$ cat src/rtl/vga_sync_gen.sv
// rtl/vga_sync_gen.sv - parametrised VGA timing generator with registered, blanked colour output
// Optional colour-bar source enabled by defining VGA_SYNC_GEN_TEST_PATTERN_EN.
module vga_sync_gen #(
  parameter int H_VISIBLE   = 640,
  parameter int H_FRONT     = 16,
  parameter int H_SYNC      = 96,
  parameter int H_BACK      = 48,
  parameter int V_VISIBLE   = 480,
  parameter int V_FRONT     = 10,
  parameter int V_SYNC      = 2,
  parameter int V_BACK      = 33,
  parameter int CLOCK_DIV   = 2,
  parameter int COLOR_BITS  = 1,
  parameter int COORD_WIDTH = 10,
  parameter int SYNC_POL    = 0
) (
  input  logic                   clock,
  input  logic                   reset,
  input  logic                   enable,
`ifdef VGA_SYNC_GEN_TEST_PATTERN_EN
  input  logic                   test_pattern,
`endif
  input  logic [COLOR_BITS-1:0]  pixel_r,
  input  logic [COLOR_BITS-1:0]  pixel_g,
  input  logic [COLOR_BITS-1:0]  pixel_b,
  output logic [COORD_WIDTH-1:0] pixel_x,
  output logic [COORD_WIDTH-1:0] pixel_y,
  output logic                   pixel_valid,
  output logic                   pixel_tick,
  output logic                   frame_start,
  output logic                   vga_hsync,
  output logic                   vga_vsync,
  output logic [COLOR_BITS-1:0]  vga_r,
  output logic [COLOR_BITS-1:0]  vga_g,
  output logic [COLOR_BITS-1:0]  vga_b
);

  localparam int H_TOTAL = H_VISIBLE + H_FRONT + H_SYNC + H_BACK;
  localparam int V_TOTAL = V_VISIBLE + V_FRONT + V_SYNC + V_BACK;
  localparam int DIV_W   = (CLOCK_DIV > 1) ? $clog2(CLOCK_DIV) : 1;

  localparam logic [DIV_W-1:0]       DIV_LAST = DIV_W'(CLOCK_DIV - 1);
  localparam logic [COORD_WIDTH-1:0] H_LAST   = COORD_WIDTH'(H_TOTAL - 1);
  localparam logic [COORD_WIDTH-1:0] V_LAST   = COORD_WIDTH'(V_TOTAL - 1);
  localparam logic [COORD_WIDTH-1:0] H_VIS    = COORD_WIDTH'(H_VISIBLE);
  localparam logic [COORD_WIDTH-1:0] V_VIS    = COORD_WIDTH'(V_VISIBLE);
  localparam logic [COORD_WIDTH-1:0] HS_BEG   = COORD_WIDTH'(H_VISIBLE + H_FRONT);
  localparam logic [COORD_WIDTH-1:0] HS_END   = COORD_WIDTH'(H_VISIBLE + H_FRONT + H_SYNC);
  localparam logic [COORD_WIDTH-1:0] VS_BEG   = COORD_WIDTH'(V_VISIBLE + V_FRONT);
  localparam logic [COORD_WIDTH-1:0] VS_END   = COORD_WIDTH'(V_VISIBLE + V_FRONT + V_SYNC);
  localparam logic                   SYNC_ACT = (SYNC_POL != 0);

  logic [DIV_W-1:0]       div_q, div_d;
  logic [COORD_WIDTH-1:0] h_q, h_d, v_q, v_d;
  logic                   hs_q, hs_d, vs_q, vs_d;
  logic [COLOR_BITS-1:0]  r_q, r_d, g_q, g_d, b_q, b_d;
  logic [COLOR_BITS-1:0]  src_r, src_g, src_b;
  logic                   h_sync_act, v_sync_act;

  assign pixel_x     = h_q;
  assign pixel_y     = v_q;
  assign pixel_valid = (h_q < H_VIS) && (v_q < V_VIS);
  // Gated by reset so no tick escapes while the counters are being held cleared.
  assign pixel_tick  = enable && !reset && (div_q == DIV_LAST);
  assign frame_start = pixel_tick && (h_q == '0) && (v_q == '0);
  assign h_sync_act  = (h_q >= HS_BEG) && (h_q < HS_END);
  assign v_sync_act  = (v_q >= VS_BEG) && (v_q < VS_END);

`ifdef VGA_SYNC_GEN_TEST_PATTERN_EN
  localparam logic [COORD_WIDTH+2:0] H_VIS_X = (COORD_WIDTH+3)'(H_VISIBLE);
  logic [COORD_WIDTH+2:0] h_x8;
  logic [2:0]             bar;
  assign h_x8  = {h_q, 3'b000};
  assign bar   = 3'(h_x8 / H_VIS_X);
  assign src_r = test_pattern ? {COLOR_BITS{bar[2]}} : pixel_r;
  assign src_g = test_pattern ? {COLOR_BITS{bar[1]}} : pixel_g;
  assign src_b = test_pattern ? {COLOR_BITS{bar[0]}} : pixel_b;
`else
  assign src_r = pixel_r;
  assign src_g = pixel_g;
  assign src_b = pixel_b;
`endif

  always_comb begin
    div_d = div_q;
    h_d   = h_q;
    v_d   = v_q;
    hs_d  = hs_q;
    vs_d  = vs_q;
    r_d   = r_q;
    g_d   = g_q;
    b_d   = b_q;
    if (!enable) begin
      div_d = '0;
      hs_d  = ~SYNC_ACT;
      vs_d  = ~SYNC_ACT;
      r_d   = '0;
      g_d   = '0;
      b_d   = '0;
    end else if (pixel_tick) begin
      div_d = '0;
      if (h_q == H_LAST) begin
        h_d = '0;
        v_d = (v_q == V_LAST) ? '0 : v_q + COORD_WIDTH'(1);
      end else begin
        h_d = h_q + COORD_WIDTH'(1);
      end
      // Pins carry the decode of the position being left, one tick behind the counters.
      hs_d = h_sync_act ? SYNC_ACT : ~SYNC_ACT;
      vs_d = v_sync_act ? SYNC_ACT : ~SYNC_ACT;
      r_d  = pixel_valid ? src_r : '0;
      g_d  = pixel_valid ? src_g : '0;
      b_d  = pixel_valid ? src_b : '0;
    end else begin
      div_d = div_q + DIV_W'(1);
    end
  end

  always_ff @(posedge clock or posedge reset) begin
    if (reset) begin
      div_q <= '0;
      h_q   <= '0;
      v_q   <= '0;
      hs_q  <= ~SYNC_ACT;
      vs_q  <= ~SYNC_ACT;
      r_q   <= '0;
      g_q   <= '0;
      b_q   <= '0;
    end else begin
      div_q <= div_d;
      h_q   <= h_d;
      v_q   <= v_d;
      hs_q  <= hs_d;
      vs_q  <= vs_d;
      r_q   <= r_d;
      g_q   <= g_d;
      b_q   <= b_d;
    end
  end

  assign vga_hsync = hs_q;
  assign vga_vsync = vs_q;
  assign vga_r     = r_q;
  assign vga_g     = g_q;
  assign vga_b     = b_q;

endmodule

$ cat config.mk
export PLATFORM = ihp-sg13g2
export DESIGN_NAME = vga_sync_gen
export DESIGN_NICKNAME = d
export VERILOG_FILES = /design/src/rtl/vga_sync_gen.sv
export SDC_FILE = /design/constraint.sdc
export NUM_CORES = 1
export LEC_CHECK = 0
export BUFFER_PORTS_ARGS = -buffer_cell sg13g2_buf_1
export CAP_MARGIN = 40
export CORE_UTILIZATION = 54
export DETAILED_ROUTE_END_ITERATION = 10
export GPL_TIMING_DRIVEN = 1
export PLACE_DENSITY = 0.81
export SYNTH_ARGS = -nofsm -noshare
export SYNTH_HDL_FRONTEND = slang
export SYNTH_SLANG_ARGS = --single-unit
$ cat constraint.sdc
create_clock -name clock -period 1.25 [get_ports clock]
set_input_delay 0.1875 -clock clock [delete_from_list [all_inputs] [get_ports clock]]
set_output_delay 0.1875 -clock clock [all_outputs]
set_load 0.01 [all_outputs]
# Yosys cells after proc, flatten, opt, wreduce, memory -nomap -nowiden

Cells that the tools add are included.

$add $sub $neg: 3
Magnitude comparators: 6
Eq/ne operators: 3
Muxes and demuxes: 19
Reduce and logical (&&, ||, !) cells: 12

Operators by type and width:

| kind                    | number |
|---|---|
| $add A10 B1 Y10 const B | 2 |
| $eq A10 B10 Y1 const B  | 2 |
| $logic_not A10 Y1       | 2 |
| $lt A10 B10 Y1 const B  | 2 |
| $lt A10 B9 Y1 const B   | 2 |
| $mux W10                | 2 |
| $mux W1                 | 17 |
| $ge A10 B10 Y1 const B  | 1 |
| $ge A10 B9 Y1 const B   | 1 |
| $logic_and A1 B1 Y1     | 7 |
| $reduce_and A3 Y1       | 1 |
| $ne A2 B1 Y1 const B    | 1 |
| $reduce_and A2 Y1       | 1 |
| $add A1 B1 Y1 const B   | 1 |
| $logic_not A1 Y1        | 1 |

Register bits after elaboration: 26
Bits of input ports: 6
Output and inout port bits: 28
Logic and storage cells: 51

# Depth between registers and ports, before layout

Depth in word-level cells: 5
Gate-level depth with buffers: 6
Depth with buffers taken out: 4

# Worst setup path after synthesis

Ideal clock, no wire load.

Path kind: register -> register
From: register h_q[0] (netlist: pixel_x[0])
To: register v_q[6] (netlist: pixel_y[6])
Data arrival time: 0.940 ns
Data required time: 1.125 ns
Setup slack: 0.186 ns
Stages on the path, launching flop included: 6
Path buffers: 1
Period minus slack after synthesis: 1.064 ns
Cells stage by stage: dfrbpq_1 > nand3_1 > or3_2 > buf_8 > nor4_2 > xor2_1

Longest elaborated chain between the ends: 2

Ends and longest elaborated chain:

| element                            | RTL line | RTL |
|---|---|---|
| start: declaration                 | 54       | `logic [COORD_WIDTH-1:0] h_q, h_d, v_q, v_d;` |
| start signal: assignment           | 122      | `h_q <= '0;` |
| start signal: assignment           | 131      | `h_q <= h_d;` |
| $eq A10 B10 Y1                     | 102      | `if (h_q == H_LAST) begin` |
| $reduce_and A3 Y1 (no source line) | n/a      |  |
| end signal: assignment             | 132      | `v_q <= v_d;` |
| end: declaration                   | 54       |  |

Every way passes these cells.
A chain may end at the register's enable or synchronous reset.

# Worst setup path in the final report

From: register v_q[7] (netlist: pixel_y[7])
To: output port frame_start

Longest elaborated chain between the ends: 2

Ends and longest elaborated chain:

| element             | RTL line | RTL |
|---|---|---|
| $logic_not A10 Y1   | 65       | `assign frame_start = pixel_tick && (h_q == '0) && (v_q == '0);` |
| $logic_and A1 B1 Y1 | 65       |  |
| end: declaration    | 30       | `output logic frame_start,` |

Every way passes these cells.

==> impl_metrics.yaml <==
run_status:
  status: "complete, no violations"
power:
  vdd.ir_drop.worst_mv: 5.15
  p_leak_nw: 96.4
  power_density_nw_per_um2: 536
grt:
  grt_overflow: 0
  first_global_vias: 1331
  grtUsageTotal_pct: 7.21
  grt_pass1_wl_um: 8500
  antenna_found_initial: 0
  grt_max_degree: 9
synth:
  synthCells: 146
  yosysWarnings: 1
  yosysUniqueCellTypes: 30
  ys_seq_area_share_pct: 50.6
  syn-cell-area_um2: 2520
  syn_nets: 152
  ys_ff_latch: 26
  synth_area_per_cell_um2: 17.2
routing:
  drt_wl_total_um: 5260
  drc: 0
  drt_pre_antenna_iters: 4
  vias: 1323
  avgViaCountPerCell: 6.45
  drtIter0Drc: 139
  antenna_left: 0
  wire_per_inst_um: 25.7
finish:
  n_antenna_cell: 0
  drive_above_1_share_pct: 15.6
  utilization_pct: 69.3
  area_growth_pct: 19.7
  nets: 211
setup_path:
  end_kind: "output pin"
  cp.arrival_ns: 1.05
  cp_max_fo: 5
  timing_worst_setup_path_type: "reg -> out"
  worst_setup_path_start_kind: "flop"
  required_ns: 1.06
cts:
  cts_max_path_buffers: 2
  h-tree-depth: 2
  clkSlewWorstSetupHoldPaths_ns: 0.08
  clkLatencyLatePin_ns: 0.22
  cts_buffers: 5
  cts_root_buf: "buf_2"
  cts_tree: "built"
  cts_sinks: 26
place:
  hpwl_um: 4070
  placement.io_buffers: 33
  place_congestion: 0.536
  dp_worst_setup_slack_ns: 0.0195
flow_run:
  cap_violations: 0
die:
  fp.coreArea_um2: 4350
  rows: 17
  die_h_um: 103
  start_util_pct: 57.9
  well_tap_count: 0
  die_x_um: 103
  ioPinCount: 34
  fp.dieArea_um2: 10700
timing:
  min_period_over_period_pct: 99.2
  finalHoldViolCount: 0
  setup_ws_ns: 0.0102
  drv_fanout: 0
  finClkSkew_ns: 0.0105
  max_slew.worst_pin.slew_ns: 0.313
  maxSlewViolCount: 0
  max_freq_mhz: 807
  fin_crit_ns: 1.24
  slew_headroom_pct: 87.5
  setup_violations: 0
  rsz0062_at_grt: "yes"
hold_path:
  hold_class: "in -> reg"
-- stage by stage --
step	hold slack [ns]	area [µm²]	setup TNS (ns)	std cells	total power (W)
finish	0.143	3010	0	205	0.00161
global route	0.137	3010	-0.0714	205	0.00167
CTS	0.138	2940	0	203	0.00162
detailed placement	0.243	2850	0	195	0.00138
global placement	0.245	2850	0	195	0.00137
floorplan	0.227	2520	0	146	0.00130
-- layer usage --
layer	GRT usage, %	vias up	wire [µm]
Metal1	-	650	-
Metal2	18.6	616	2630
Metal3	10.8	57	2290
Metal4	0.505	0	339
Metal5	0	-	0
-- final timing paths --
| path | end | cells past startpoint | from | slack [ns] |
|---|---|---|---|---|
| worst max-delay path | frame_start | 4 | pixel_y[7] | 0.01 |
| worst min-delay path | vga_g | 3 | pixel_g | 0.14 |
| worst max register to register | vga_hsync | 7 | div_q | 0.08 |
| worst min register to register | div_q | 1 | div_q | 0.26 |
| max in group asynchronous | pixel_x[3] | 3 | reset | 0.74 |
| min in group asynchronous | pixel_y[9] | 3 | reset | 0.43 |
-- power by group --
part	internal [W]	switching (W)
clock network	0.0000853	0.000171
registers	0.00118	0.0000395
logic	0.0000612	0.0000810
-- cell families after synthesis --
group	after synthesis	synth area share [%]
muxes	1	0.721
DFF	26	50.6
and+or+nand+nor	70	28.3
AOI/OAI and AO/OA	16	6.49
xor gates and xnor gates	14	8.08
buffers and inverters	19	5.84
-- layout make-up --
cell class,count,area [µm²]
Clock buffer,5,45.4
Fill cell,219,1340
Sequential cell,26,1280
Clock inverter,2,10.9
Timing Repair Buffer,58,461
Inverter,13,72.6
Multi-Input combinational cell,101,1140
-- timing repair --
action / CTS / global route
setup buffers: 3 / 2
setup endpoints to repair: 1 / 8
hold buffers: 0 / 0
resized for setup: 5 / 12
pin swaps: 3 / 3
-- critical path: stages (launching register included) --
cell      delay [ns]
dfrbpq_2        0.23
nor4_2          0.19
nand4_1         0.18
nor2_1          0.11
buf_1           0.12
-- placed cells by master, fill, tap and decap left out, drive strengths merged --
master	netlist	final
or3	2	2
and3	1	1
a21o	1	1
nand4	6	6
xor2	4	4
xnor2	10	10
nand3b	1	1
and4	2	2
nor2b	1	1
a22oi	2	2
nor4	9	9
and2	7	7
nor2	6	6
a21oi	1	1
a221oi	2	2
or4	2	2
inv	13	15
nor3	7	7
dfrbpq	26	26
nand3	13	13
buf	6	63
nand2	13	13
mux2	1	1
o21ai	10	10
-- flip-flops by register name, summed over array words and instances, names as in the netlist --
register / flops
pixel_y: 10
vga_hsync: 1
vga_b: 1
vga_vsync: 1
pixel_x: 10
vga_r: 1
div_q: 1
vga_g: 1
-- cells in the mapped netlist --
cell type,n,share of area (%)
a21oi_1,1,0.36
dfrbpq_1,26,51
buf_8,1,0.94
xnor2_1,10,5.8
buf_2,1,0.36
a21o_1,1,0.50
nor2b_1,1,0.36
buf_4,2,1.2
nor4_1,6,2.6
nand4_1,6,2.6
and3_1,1,0.50
mux2_1,1,0.72
inv_1,13,2.8
nor3_2,1,0.65
or3_2,2,1.2
nor2_1,5,1.4
buf_1,2,0.58
and4_1,2,1.2
or4_1,2,1.2
nor3_1,6,2.2
nor4_2,3,2.6
xor2_1,4,2.3
nor2_2,1,0.43
nand3b_1,1,0.50
a22oi_1,2,0.86
nand3_1,13,4.7
and2_1,7,2.5
a221oi_1,2,1.2
o21ai_1,10,3.6
nand2_1,13,3.7
Power figures use the tool's default switching activity.
